### config.mk
export PLATFORM = asap7
export DESIGN_NAME = pulse_train_gen
export DESIGN_NICKNAME = d
export VERILOG_FILES = /design/src/rtl/pulse_gen_pkg.sv /design/src/rtl/phase_counter.sv /design/src/rtl/pulse_train_gen.sv
export SDC_FILE = /design/constraint.sdc
export NUM_CORES = 1
export LEC_CHECK = 0
export ABC_CLOCK_PERIOD_IN_PS = 210
export BUFFER_PORTS_ARGS = -buffer_cell BUFx4_ASAP7_75t_R
export CORE_MARGIN = 2
export CORE_UTILIZATION = 45
export CORNER = BC
export DETAILED_ROUTE_END_ITERATION = 10
export GPL_TIMING_DRIVEN = 0
export PLACE_DENSITY = 0.73
export SYNTH_ARGS = -nofsm -noshare
export SYNTH_HDL_FRONTEND = slang
export SYNTH_SLANG_ARGS = --single-unit
### constraint.sdc
# times in ps, capacitances in fF
create_clock -name clk -period 210 [get_ports clk]
set_input_delay 31.5 -clock clk [delete_from_list [all_inputs] [get_ports clk]]
set_output_delay 31.5 -clock clk [all_outputs]
set_load 2 [all_outputs]
### src/rtl/pulse_gen_pkg.sv
// rtl/pulse_gen_pkg.sv - shared state encoding and default widths for the pulse train generator
package pulse_gen_pkg;

    localparam int CW_DEFAULT = 8;
    localparam int NW_DEFAULT = 8;

    typedef enum logic [1:0] {
        IDLE = 2'd0,
        HIGH = 2'd1,
        LOW  = 2'd2
    } state_t;

endpackage

### src/rtl/phase_counter.sv
// rtl/phase_counter.sv - loadable down-counter with zero flag for phase timing
module phase_counter #(
    parameter int CW = 8
) (
    input  logic          clk,
    input  logic          rst,
    input  logic          load,
    input  logic          en,
    input  logic [CW-1:0] load_val,
    output logic          zero
);

    logic [CW-1:0] count;

    // Load wins over enable; the counter parks at zero instead of wrapping.
    always_ff @(posedge clk) begin
        if (rst) begin
            count <= '0;
        end else if (load) begin
            count <= load_val;
        end else if (en && (count != '0)) begin
            count <= count - CW'(1);
        end
    end

    assign zero = (count == '0);

endmodule

### src/rtl/pulse_train_gen.sv
// rtl/pulse_train_gen.sv - generates num_pulses pulses of programmable high/low length after start
module pulse_train_gen
    import pulse_gen_pkg::*;
#(
    parameter int CW = CW_DEFAULT,
    parameter int NW = NW_DEFAULT
) (
    input  logic          clk,
    input  logic          rst,
    input  logic          start,
    input  logic [CW-1:0] high_len,
    input  logic [CW-1:0] low_len,
    input  logic [NW-1:0] num_pulses,
    output logic          sig,
    output logic          pe,
    output logic          busy,
    output logic          done
);

    state_t        state;
    logic [CW-1:0] hl_m1;
    logic [CW-1:0] ll_m1;
    logic [NW-1:0] pulses_left;

    logic          cnt_load;
    logic          cnt_en;
    logic [CW-1:0] cnt_val;
    logic          cnt_zero;

    // The counter holds cycles remaining after the current one, so a length of
    // 0 or 1 both load 0 and give a single-cycle phase.
    function automatic logic [CW-1:0] len_m1(input logic [CW-1:0] len);
        return (len == '0) ? '0 : len - CW'(1);
    endfunction

    always_comb begin
        cnt_load = 1'b0;
        cnt_en   = 1'b0;
        cnt_val  = hl_m1;
        case (state)
            IDLE: begin
                if (start && (num_pulses != '0)) begin
                    cnt_load = 1'b1;
                    cnt_val  = len_m1(high_len);
                end
            end
            HIGH: begin
                if (cnt_zero) begin
                    cnt_load = 1'b1;
                    cnt_val  = ll_m1;
                end else begin
                    cnt_en = 1'b1;
                end
            end
            LOW: begin
                if (cnt_zero && (pulses_left != NW'(1))) begin
                    cnt_load = 1'b1;
                    cnt_val  = hl_m1;
                end else begin
                    cnt_en = 1'b1;
                end
            end
            default: begin
                cnt_load = 1'b0;
            end
        endcase
    end

    phase_counter #(
        .CW(CW)
    ) u_phase_counter (
        .clk     (clk),
        .rst     (rst),
        .load    (cnt_load),
        .en      (cnt_en),
        .load_val(cnt_val),
        .zero    (cnt_zero)
    );

    always_ff @(posedge clk) begin
        if (rst) begin
            state       <= IDLE;
            sig         <= 1'b0;
            pe          <= 1'b0;
            busy        <= 1'b0;
            done        <= 1'b0;
            hl_m1       <= '0;
            ll_m1       <= '0;
            pulses_left <= '0;
        end else begin
            pe   <= 1'b0;
            done <= 1'b0;
            case (state)
                IDLE: begin
                    if (start) begin
                        hl_m1       <= len_m1(high_len);
                        ll_m1       <= len_m1(low_len);
                        pulses_left <= num_pulses;
                        if (num_pulses != '0) begin
                            state <= HIGH;
                            sig   <= 1'b1;
                            pe    <= 1'b1;
                            busy  <= 1'b1;
                        end else begin
                            done <= 1'b1;
                        end
                    end
                end
                HIGH: begin
                    if (cnt_zero) begin
                        state <= LOW;
                        sig   <= 1'b0;
                    end
                end
                LOW: begin
                    if (cnt_zero) begin
                        if (pulses_left == NW'(1)) begin
                            state       <= IDLE;
                            busy        <= 1'b0;
                            done        <= 1'b1;
                            pulses_left <= '0;
                        end else begin
                            pulses_left <= pulses_left - NW'(1);
                            state       <= HIGH;
                            sig         <= 1'b1;
                            pe          <= 1'b1;
                        end
                    end
                end
                default: begin
                    state <= IDLE;
                    sig   <= 1'b0;
                    busy  <= 1'b0;
                end
            endcase
        end
    end

endmodule
==> summary.md, run 1 <==
| Metric | Value |
|---|---|
| Number of instances in the placed design | `370` |
| Post-Route Hold Slack | `around 14 ps` |
| Highest ir drop seen on vdd | `0.00758 V` |
| Routed length on M3 | `345 um` |
| Chip Width | `12.9 um` |
| Max-cap viol count | `0` |
| Root Buffer | `BUFx2_ASAP7_75t_R` |
| Number of cells produced by synthesis | `between 200 and 300` |
| Count of filler cells inserted in the layout | `roughly 420` |
| Int Pwr | `approximately 0.67 mW` |
| Non-Filler Instances | `roughly 390` |
| Stage delay of the slowest cell on the critical path | `between 40 and 50 ps` |
| Number of clock buffers inserted by TritonCTS | `5` |
| Number of remaining DRC errors | `0` |
| Nets in the synthesized netlist | `around 300` |
| Power density over the cells | `about 25000 nW/um2` |
| Final weighted congestion in routability-driven placement | `0.578` |
| CP required | `~240 ps` |
| Drt pass-1 iters | `4` |
| Cells on worst reg2reg path | `6` |
| Worst slew margin | `0.783` |
| Wire length of the first global-routing pass | `around 1200 um` |
| Total routed wirelength | `around 750 um` |
| Static leakage | `around 26 nW` |
| Fin nets | `350` |
| Clock Skews | `between 3 and 4 ps` |
| Run status | `complete, no violations` |
| Sequential cell area fraction in the yosys report | `0.310` |
| Initial Utilization | `0.468` |
| Net switching fraction of the power | `0.364` |
| Total of warnings raised by yosys | `1` |
| Post-route antenna net violation count | `0` |
| Wire per inst | `1.92 um` |
| Detailed-routing wirelength on M2 | `310 um` |
| Final Hold Violating Endpoints | `0` |
| Critical R2R Launch | `pulses_left[6]` |
| Setup slack at placement | `-3.51 ps` |
| Clk slew on worst S/H paths | `approximately 29 ps` |
| Kind of start point of the critical path | `flop` |
| Number of diodes added for antenna fixing | `0` |
| Mapped cell area | `35.8 um2` |
| Iter 0 DRT Violations | `around 130` |
| Synth-to-layout area growth | `18.1%` |
| Worst setup path endpoint | `u_phase_counter.count[7]` |
| Flop and latch count out of synthesis | `38` |
| Reg2reg setup slack | `about 3.8 ps` |
| Highest achievable clock rate | `4850 MHz` |
| Smallest setup slack after layout | `3.82 ps` |
| Maximum number of pins on one net before global-route repair | `14` |
| CTS tree | `built` |
| Switching power | `between 0.3 and 0.4 mW` |
| Worst setup path category | `flop to flop` |
| Data arrival, critical path | `approximately 240 ps` |
| Post-synthesis area per instance | `~0.13 um2` |
| Maximum buffer depth of the clock tree | `2` |
| Category of the worst setup path capture point | `flop` |
| Number of vias after detailed routing | `between 2000 and 3000` |
| Remaining global-route overflow | `0` |
| Die outline height | `between 10 and 15 um` |
| Clock Sinks | `38` |
| Sequential Power Share | `0.372` |
| Clk network pwr share | `0.137` |
| Core Area | `~77 um2` |
| CP max-delay cell | `DFFHQNx2_ASAP7_75t_R` |
| Slew Limit Fails | `0` |
| Async SR Flop Fraction | `0` |
| HPWL reported at the end of detailed placement | `around 570 um` |
| Row count | `32` |
| M4 wirelength from detailed routing | `a little over 60 um` |
| Vias per std cell | `between 7 and 8` |
| Worst Hold Class | `input port to flop` |
| Number of buffer cells added on primary ports | `30` |
| H-tree levels | `2` |
| Fraction of final layout cells sized beyond drive strength 1 | `0.423` |
| Endpoint of the most critical register-to-register path | `u_phase_counter.count[7]` |
| Maximum fanout along the worst path | `5` |
| Hold-fix buffers, CTS | `0` |
| Actual transition at the worst max-transition pin | `between 60 and 70 ps` |
| Number of I/O pins | `31` |
| Combinational cell fraction of total power | `0.491` |
| Design Power | `between 1 and 1.5 mW` |
| Cell Chain, Critical Path | `AND4x1 -> AND5x1 -> AO21x1 -> AND3x2 -> OR4x1 -> AND3x2` |
| CP most frequent cell | `AND3x2_ASAP7_75t_R` |
| Clock insertion delay at the later pin of the skew report | `between 40 and 50 ps` |
| Synth cell types | `38` |
| Overall global routing resource usage | `0.0542` |
| Die outline area | `between 150 and 200 um2` |
| Number of setup violations in the final report | `0` |
| Share of the clock period used by the worst path after layout | `0.982` |
| Highest layer used for signal routing | `M5` |
| Primary FF master, synth | `DFFHQNx1_ASAP7_75t_R` |
| Vias in the first global route | `about 2500` |
| Source of the critical timing path | `pulses_left[6]` |
| Final period demand of the worst path | `206 ps` |
[through the flow]
stage               utilization  area [um2]  setup TNS, ps
global route              0.552        42.3         -0.571
finish                    0.552        42.3              0
floorplan                     -        35.8              0
global placement          0.532        40.7          -3.30
detailed placement        0.532        40.7          -4.88
CTS                       0.547        41.9              0
[critical path: cells and delay by family (launching register included)]
kind / cells / cell delay (ps)
AO/OA/AOI/OAI: 1 / 23
AND/OR/NAND/NOR: 5 / 124
flip-flops: 1 / 50
[routing by layer]
layer / GRT usage / vias to the layer above
M6: 0 / 0
M3: 0.102 / 141
M1: - / 1105
M7: 0 / -
M2: 0.131 / 1487
M5: 0.0179 / 0
M4: 0.0127 / 22
[power by group through the flow]
stage | Combinational, mW | Clock (mW) | Sequential (mW)
finish | 0.520 | 0.145 | 0.394
global route | 0.543 | 0.154 | 0.397
CTS | 0.503 | 0.146 | 0.397
detailed placement | 0.491 | 0 | 0.410
global placement | 0.490 | 0 | 0.408
floorplan | 0.423 | 0 | 0.404
[final cells by class]
type / instances / area, um2 / area share
inverters: 17 / 0.744 / 0.0176
plain buffers: 11 / 0.948 / 0.0224
well taps: 64 / 1.87 / 0.0442
clock buffers: 5 / 0.365 / 0.00862
multi-input cells: 210 / 23.0 / 0.545
repair buffers: 40 / 3.94 / 0.0931
flip-flops and latches: 38 / 11.1 / 0.263
clock inverters: 3 / 0.248 / 0.00586
[synth_stat cells, drive strengths merged, types with 3 or more instances]
cell type,n,area share
AND4,3,0.0086
OA22,3,0.012
INV,17,0.021
BUF,11,0.026
OR2,4,0.0098
AO32,3,0.0098
OR4,8,0.023
AO21,22,0.054
OA21,16,0.046
OR3,9,0.022
AOI21,9,0.029
AOI211,13,0.064
NAND2,20,0.051
OAI21,8,0.026
XNOR2,4,0.018
OA211,11,0.036
DFFHQN,38,0.31
NOR2,14,0.036
AND3,23,0.061
XOR2,9,0.040
AND2,17,0.042
[cell families after synthesis]
kind of cell / share of synthesized area
xor gates and xnor gates: 0.0582
and+or+nand+nor: 0.269
buffers and inverters: 0.0473
AOI/OAI and AO/OA: 0.316
DFF: 0.310
[layout by cell type, fill, tap and decap left out, types with 8 or more instances in the layout]
cell type,instances
OAI21x1_ASAP7_75t_R,8
DFFHQNx1_ASAP7_75t_R,35
BUFx3_ASAP7_75t_R,12
AO21x1_ASAP7_75t_R,21
OA211x2_ASAP7_75t_R,11
BUFx4_ASAP7_75t_R,30
BUFx2_ASAP7_75t_R,12
AND3x1_ASAP7_75t_R,18
OR4x1_ASAP7_75t_R,8
INVx1_ASAP7_75t_R,17
AND2x2_ASAP7_75t_R,17
NOR2x1_ASAP7_75t_R,13
AOI211x1_ASAP7_75t_R,13
OA21x2_ASAP7_75t_R,16
AOI21x1_ASAP7_75t_R,9
NAND2x1_ASAP7_75t_R,19
OR3x1_ASAP7_75t_R,9
XOR2x2_ASAP7_75t_R,9
[sequential cells by signal (all words and copies together) (netlist names)]
name                   cells
u_phase_counter.count      8
pe                         1
pulses_left                8
sig                        1
ll_m1                      8
busy                       1
hl_m1                      8
done                       1
state                      2
[timing repair]
item	in CTS	in global routing
pin swaps	0	2
gates resized for setup	2	2
setup endpoints to repair	1	9
setup buffers	6	5
[worst min path at each step]
stage / from / to / cells after the start
4_1_cts: rst / u_phase_counter.count[2] / 3
5_1_grt: rst / u_phase_counter.count[2] / 3
2_1_floorplan: hl_m1[0] / hl_m1[0] / 1
3_5_place_dp: hl_m1[0] / hl_m1[0] / 1
3_3_place_gp: hl_m1[0] / hl_m1[0] / 1
6_report: rst / u_phase_counter.count[2] / 3
(Power assumes the default switching activity.)
==> run 2: changes to the inputs <==
--- a/config.mk
+++ b/config.mk
@@ -13,6 +13,7 @@
 export DETAILED_ROUTE_END_ITERATION = 10
 export GPL_TIMING_DRIVEN = 0
 export PLACE_DENSITY = 0.73
+export REMOVE_ABC_BUFFERS = 1
 export SYNTH_ARGS = -nofsm -noshare
 export SYNTH_HDL_FRONTEND = slang
 export SYNTH_SLANG_ARGS = --single-unit
==> run 2 against run 1 <==
Effect of this change: critical path type unchanged; cell area is 0.52% higher; clock power rose by 34%; sequential power rose by 1%; count of clock-buffer cells in the layout rose by 2; flip-flop and latch count unchanged; routed wire length down 3.2%; sequential share of layout area shrank 0.10 points.
==> summary.md, run 2 (same netlist as run 1, synthesis figures left out) <==
| Metric | Value |
|---|---|
| Cells on worst reg2reg path | `7 (was 6)` |
| Power density over the cells | `26200 nW/um2 (was 25100 nW/um2)` |
| Wire length of the first global-routing pass | `1140 um (was 1200 um)` |
| Overall global routing resource usage | `0.0512 (was 0.0542)` |
| Maximum number of pins on one net before global-route repair | `22 (was 14)` |
| Slew Limit Fails | `0 (unchanged)` |
| Initial Utilization | `0.468 (unchanged)` |
| Clock Sinks | `38 (unchanged)` |
| Data arrival, critical path | `233 ps (was 238 ps)` |
| Run status | `complete, no violations (unchanged)` |
| Final weighted congestion in routability-driven placement | `0.554 (was 0.578)` |
| Synth-to-layout area growth | `18.7% (was 18.1%)` |
| Highest achievable clock rate | `4850 MHz (about the same)` |
| Fin nets | `346 (was 350)` |
| Endpoint of the most critical register-to-register path | `u_phase_counter.count[0] (was u_phase_counter.count[7])` |
| Clk network pwr share | `0.175 (was 0.137)` |
| Number of clock buffers inserted by TritonCTS | `5 (unchanged)` |
| Number of I/O pins | `31 (unchanged)` |
| Detailed-routing wirelength on M2 | `303 um (was 310 um)` |
| M4 wirelength from detailed routing | `48 um (was 61 um)` |
| Kind of start point of the critical path | `flop (unchanged)` |
| Vias per std cell | `7.12 (was 7.10)` |
| Wire per inst | `1.88 um (was 1.92 um)` |
| Drt pass-1 iters | `3 (was 4)` |
| Share of the clock period used by the worst path after layout | `0.982 (about the same)` |
| CTS tree | `built (unchanged)` |
| Combinational cell fraction of total power | `0.467 (was 0.491)` |
| Sequential Power Share | `0.358 (was 0.372)` |
| Row count | `32 (unchanged)` |
| Hold-fix buffers, CTS | `0 (unchanged)` |
| Static leakage | `27.0 nW (was 26.2 nW)` |
| Most frequent standard cell in the layout excluding fill and tap cells | `DFFHQNx1_ASAP7_75t_R (unchanged)` |
| Source of the critical timing path | `pulses_left[4] (was pulses_left[6])` |
| Iter 0 DRT Violations | `71 (was 127)` |
| Maximum fanout along the worst path | `4 (was 5)` |
| Int Pwr | `0.733 mW (was 0.673 mW)` |
| Root Buffer | `BUFx2_ASAP7_75t_R (unchanged)` |
| Net switching fraction of the power | `0.342 (was 0.364)` |
| Worst slew margin | `0.625 (was 0.783)` |
| CP required | `237 ps (was 242 ps)` |
| Die outline area | `167 um2 (unchanged)` |
| Chip Width | `12.9 um (unchanged)` |
| Final Hold Violating Endpoints | `0 (unchanged)` |
| Design Power | `1.11 mW (was 1.06 mW)` |
| Total routed wirelength | `721 um (was 745 um)` |
| Number of setup violations in the final report | `0 (unchanged)` |
| Worst setup path category | `flop to flop (unchanged)` |
| Setup slack at placement | `-55.0 ps (was -3.51 ps)` |
| Clock insertion delay at the later pin of the skew report | `40 ps (about the same)` |
| Vias in the first global route | `2436 (was 2455)` |
| Highest ir drop seen on vdd | `0.00673 V (was 0.00758 V)` |
| Number of remaining DRC errors | `0 (unchanged)` |
| Clock Skews | `3.85 ps (was 3.73 ps)` |
| Reg2reg setup slack | `4 ps (about the same)` |
| Worst Hold Class | `input port to flop (unchanged)` |
| HPWL reported at the end of detailed placement | `520 um (was 567 um)` |
| Core Area | `76.5 um2 (unchanged)` |
| Switching power | `0.381 mW (was 0.386 mW)` |
| Post-route antenna net violation count | `0 (unchanged)` |
| Routed length on M3 | `332 um (was 345 um)` |
| Number of diodes added for antenna fixing | `0 (unchanged)` |
| Number of vias after detailed routing | `2734 (was 2755)` |
| Remaining global-route overflow | `0 (unchanged)` |
| Smallest setup slack after layout | `3.83 ps (was 3.82 ps)` |
| H-tree levels | `2 (unchanged)` |
| Final core utilization | `0.555 (was 0.552)` |
| Critical R2R Launch | `pulses_left[4] (was pulses_left[6])` |
| Max-cap viol count | `0 (unchanged)` |
| Actual transition at the worst max-transition pin | `120 ps (was 69.5 ps)` |
| Category of the worst setup path capture point | `flop (unchanged)` |
| Die outline height | `12.9 um (unchanged)` |
| Number of buffer cells added on primary ports | `30 (unchanged)` |
| Worst setup path endpoint | `u_phase_counter.count[0] (was u_phase_counter.count[7])` |
| Maximum buffer depth of the clock tree | `2 (unchanged)` |
| Highest-count cells in the layout ignoring fill and taps | `34 x DFFHQNx1_ASAP7_75t_R, 30 x BUFx4_ASAP7_75t_R, 20 x AO21x1_ASAP7_75t_R, 18 x NAND2x1_ASAP7_75t_R (was 35 x DFFHQNx1_ASAP7_75t_R, 30 x BUFx4_ASAP7_75t_R, 21 x AO21x1_ASAP7_75t_R, 19 x NAND2x1_ASAP7_75t_R, 18 x AND3x1_ASAP7_75t_R)` |
| Fraction of final layout cells sized beyond drive strength 1 | `0.428 (was 0.423)` |
| Clk slew on worst S/H paths | `28 ps (was 29 ps)` |
| Final period demand of the worst path | `206 ps (about the same)` |
[run 2: cell count changes in the layout (fill, tap and decap cells not counted), sizes merged]
cell / previous run / this run
INV: 20 / 18
BUF: 56 / 54
[run 2: routing by layer]
layer | track usage | vias to the layer above | part of all wire
M4 | 0.0103 | 25 | 0.067
M6 | 0 | 0 | 0
M3 | 0.0953 | 135 | 0.46
M2 | 0.122 | 1475 | 0.42
M7 | 0 | - | 0
M5 | 0.0221 | 2 | 0.050
M1 | - | 1097 | -
[run 2: layout make-up]
cell class	instances	area, um2
clock buffer	7	0.831
clock inverter	1	0.0729
fill	396	34.0
inverter	17	0.744
multi-input combinational	210	23.2
sequential	38	11.1
tap	64	1.87
timing repair buffer	47	4.61
[run 2: critical path: stages (launching register included)]
cell,delay (ps)
DFFHQNx1_ASAP7_75t_R,51
BUFx3_ASAP7_75t_R,18
NAND2x1_ASAP7_75t_R,5
OR5x1_ASAP7_75t_R,29
OA211x2_ASAP7_75t_R,29
OR2x2_ASAP7_75t_R,21
OA211x2_ASAP7_75t_R,27
AOI211x1_ASAP7_75t_R,11
[run 2: how the worst min path moves through the flow]
stage,end,startpoint,slack [ps],cells after the start
floorplan,pulses_left[5],rst,26,1
global placement,hl_m1[0],hl_m1[0],40,1
detailed placement,hl_m1[0],hl_m1[0],40,1
CTS,ll_m1[5],rst,16,2
global route,pulses_left[5],rst,15,2
finish,pulses_left[5],rst,16,2
[run 2: repair_timing]
| action | 4_1_cts | 5_1_grt |
|---|---|---|
| gates resized for setup | 8 | 1 |
| setup buffers | 3 | 14 |
| endpoints found under the setup margin | 18 | 6 |
| pin swaps | 0 | 6 |
[run 2: per-stage QoR]
step	TNS (ps)	cell area (um2)	cells	hold slack, ps
after floorplan	-285	34.8	265	26.2
final	0	42.5	384	15.5
after global routing	-1.04	42.5	384	14.8
after CTS	0	41.2	370	16.0
after global placement	-684	39.8	359	40.4
after detailed placement	-700	39.8	359	40.0
[run 2: power groups by stage]
stage / Sequential (mW) / Combinational (mW) / Clock [mW]
floorplan: 0.409 / 0.401 / 0
detailed placement: 0.415 / 0.470 / 0
CTS: 0.403 / 0.485 / 0.196
global route: 0.403 / 0.541 / 0.204
global placement: 0.416 / 0.466 / 0
finish: 0.399 / 0.520 / 0.195
==> run 3: changes to the inputs <==
--- a/config.mk
+++ b/config.mk
@@ -14,6 +14,7 @@
 export GPL_TIMING_DRIVEN = 0
 export PLACE_DENSITY = 0.73
 export REMOVE_ABC_BUFFERS = 1
+export SETUP_SLACK_MARGIN = 40.0
 export SYNTH_ARGS = -nofsm -noshare
 export SYNTH_HDL_FRONTEND = slang
 export SYNTH_SLANG_ARGS = --single-unit
==> run 3 against run 2 <==
Effect of this change: setup slack improved by 10 ps; first-iteration DRC count fell by 23%; cell area rose by 14%; total power rose by 17%; fmax rose by 5.2%; count of clock-buffer cells in the layout did not move; routed wire length rose by 12%; global-route usage rose by 0.54 points; flip-flop and latch count did not move; hold slack improved by 0.59 ps; clock skew fell by 0.10 ps; sequential share of layout area fell by 3.1 points; largest cell class unchanged; largest power group unchanged.
==> summary.md, run 3 (same netlist as run 1, synthesis figures left out) <==
| Metric | Value |
|---|---|
| Actual transition at the worst max-transition pin | `97.1 ps (was 120 ps)` |
| CP most frequent cell | `OA211x2_ASAP7_75t_R (unchanged)` |
| Int Pwr | `0.872 mW (was 0.733 mW)` |
| Number of vias after detailed routing | `2925 (was 2734)` |
| Cell family with the largest share of critical-path delay | `compound AO/OA/AOI/OAI gates (unchanged)` |
| Kind of start point of the critical path | `flop (unchanged)` |
| Share of the clock period used by the worst path after layout | `0.933 (was 0.982)` |
| Number of clock buffers inserted by TritonCTS | `5 (unchanged)` |
| Stage delay of the slowest cell on the critical path | `48 ps (was 51 ps)` |
| Static leakage | `33.5 nW (was 27.0 nW)` |
| Synth-to-layout area growth | `35.3% (was 18.7%)` |
| Vias per std cell | `6.82 (was 7.12)` |
| Total routed wirelength | `811 um (was 721 um)` |
| Final period demand of the worst path | `196 ps (was 206 ps)` |
| Clock insertion delay at the later pin of the skew report | `40 ps (about the same)` |
| Maximum buffer depth of the clock tree | `2 (unchanged)` |
| Final weighted congestion in routability-driven placement | `0.554 (unchanged)` |
| Worst Hold Class | `input port to flop (unchanged)` |
| Highest achievable clock rate | `5100 MHz (was 4850 MHz)` |
| Fraction of final layout cells sized beyond drive strength 1 | `0.532 (was 0.428)` |
| Drt pass-1 iters | `3 (unchanged)` |
| Maximum fanout along the worst path | `3 (was 4)` |
| Count of filler cells inserted in the layout | `368 (was 396)` |
| Number of I/O pins | `31 (unchanged)` |
| Die outline height | `12.9 um (unchanged)` |
| H-tree levels | `2 (unchanged)` |
| Smallest setup slack after layout | `14.1 ps (was 3.83 ps)` |
| Final Hold Violating Endpoints | `0 (unchanged)` |
| Number of buffer cells added on primary ports | `30 (unchanged)` |
| Wire per inst | `1.89 um (was 1.88 um)` |
| Routed length on M3 | `384 um (was 332 um)` |
| Highest-count cells in the layout ignoring fill and taps | `44 x BUFx3_ASAP7_75t_R, 31 x DFFHQNx1_ASAP7_75t_R, 30 x BUFx4_ASAP7_75t_R, 20 x AO21x1_ASAP7_75t_R (was 34 x DFFHQNx1_ASAP7_75t_R, 30 x BUFx4_ASAP7_75t_R, 20 x AO21x1_ASAP7_75t_R, 18 x NAND2x1_ASAP7_75t_R)` |
| Clk network pwr share | `0.149 (was 0.175)` |
| Worst slew margin | `0.697 (was 0.625)` |
| Hold-fix buffers, CTS | `0 (unchanged)` |
| Fin nets | `391 (was 346)` |
| CP required | `237 ps (about the same)` |
| Overall global routing resource usage | `0.0565 (was 0.0512)` |
| Wire length of the first global-routing pass | `1260 um (was 1140 um)` |
| Combinational cell fraction of total power | `0.548 (was 0.467)` |
| Max-cap viol count | `0 (unchanged)` |
| Worst setup path category | `flop to flop (unchanged)` |
| Vias in the first global route | `2658 (was 2436)` |
| Clock Skews | `3.75 ps (was 3.85 ps)` |
| Highest layer used for signal routing | `M5` |
| Power density over the cells | `27000 nW/um2 (was 26200 nW/um2)` |
| Sequential Power Share | `0.303 (was 0.358)` |
| Net switching fraction of the power | `0.333 (was 0.342)` |
| Total non-filler cell area in the finished layout | `48.4 um2 (was 42.5 um2)` |
| Number of setup violations in the final report | `0 (unchanged)` |
| Run status | `complete, no violations (unchanged)` |
| Row count | `32 (unchanged)` |
| Remaining global-route overflow | `0 (unchanged)` |
| Data arrival, critical path | `223 ps (was 233 ps)` |
| Iter 0 DRT Violations | `55 (was 71)` |
| Cell Chain, Critical Path | `BUFx3 -> NAND2x1 -> OR5x1 -> OA211x2 -> OR2x2 -> OA211x2 -> AOI211x1 (unchanged)` |
| Initial Utilization | `0.468 (unchanged)` |
| Switching power | `0.435 mW (was 0.381 mW)` |
| HPWL reported at the end of detailed placement | `520 um (unchanged)` |
| Chip Width | `12.9 um (unchanged)` |
| Most frequent standard cell in the layout excluding fill and tap cells | `BUFx3_ASAP7_75t_R (was DFFHQNx1_ASAP7_75t_R)` |
| Number of diodes added for antenna fixing | `0 (unchanged)` |
| Clock Sinks | `38 (unchanged)` |
| CP max-delay cell | `DFFHQNx2_ASAP7_75t_R (was DFFHQNx1_ASAP7_75t_R)` |
| Setup repair after global routing missed its margin | `true` |
| Setup slack at placement | `-55.0 ps (unchanged)` |
| Post-Route Hold Slack | `16.1 ps (was 15.5 ps)` |
| Root Buffer | `BUFx2_ASAP7_75t_R (unchanged)` |
| Number of remaining DRC errors | `0 (unchanged)` |
| Highest ir drop seen on vdd | `0.00689 V (was 0.00673 V)` |
| Die outline area | `167 um2 (unchanged)` |
| Category of the worst setup path capture point | `flop (unchanged)` |
| Worst Path Buf+Inv | `1 (unchanged)` |
| Placement Cell Area | `39.8 um2 (unchanged)` |
| M4 wirelength from detailed routing | `65 um (was 48 um)` |
| Slew Limit Fails | `0 (unchanged)` |
| CTS tree | `built (unchanged)` |
| Maximum number of pins on one net before global-route repair | `22 (unchanged)` |
| Clk slew on worst S/H paths | `28 ps (about the same)` |
| Detailed-routing wirelength on M2 | `318 um (was 303 um)` |
| Setup Total Neg Slack | `0 ps (unchanged)` |
| Core Area | `76.5 um2 (unchanged)` |
| Post-route antenna net violation count | `0 (unchanged)` |
## run 3: changes by cell type in the layout (fill, tap and decap cells not counted), sizes merged
cell | before | now
BUF | 54 | 99
## run 3: repair_timing
item                                    in CTS  in global routing
pin swaps                                   15                 10
gates cloned                                 1                  1
setup buffers                               36                 24
endpoints found under the setup margin      38                 24
resized for setup                           29                 20
## run 3: metal layers
metal | track usage | vias to the layer above
M6 | 0 | 0
M3 | 0.107 | 157
M5 | 0.0235 | 0
M1 | - | 1186
M7 | 0 | -
M4 | 0.0124 | 35
M2 | 0.132 | 1547
## run 3: worst paths after layout
path,startpoint,to,slack (ps),depth (start not counted)
setup / recovery,pulses_left[5],u_phase_counter.count[0],14,7
hold / removal,rst,pulses_left[5],16,2
setup reg to reg,pulses_left[5],u_phase_counter.count[0],14,7
hold reg to reg,ll_m1[6],ll_m1[6],41,1
## run 3: area by class of cell
class,instances,area (um2),share of cell area
Multi-Input combinational cell,210,24.3,0.501
Sequential cell,38,11.2,0.231
Clock buffer,7,0.831,0.0172
Clock inverter,1,0.0729,0.00151
Inverter,17,0.816,0.0169
Tap cell,64,1.87,0.0385
Timing Repair Buffer,92,9.39,0.194
## run 3: stage by stage
step / cells / power (mW) / util
2_1_floorplan: 265 / 0.810 / -
3_3_place_gp: 359 / 0.882 / 0.520
3_5_place_dp: 359 / 0.886 / 0.520
4_1_cts: 404 / 1.23 / 0.593
5_1_grt: 429 / 1.34 / 0.633
6_report: 429 / 1.31 / 0.633
## run 3: power groups by stage
| stage | clock network, mW | registers [mW] | logic [mW] |
|---|---|---|---|
| floorplan | 0 | 0.409 | 0.401 |
| global route | 0.204 | 0.399 | 0.739 |
| detailed placement | 0 | 0.415 | 0.470 |
| global placement | 0 | 0.416 | 0.466 |
| finish | 0.195 | 0.395 | 0.716 |
| CTS | 0.196 | 0.393 | 0.642 |
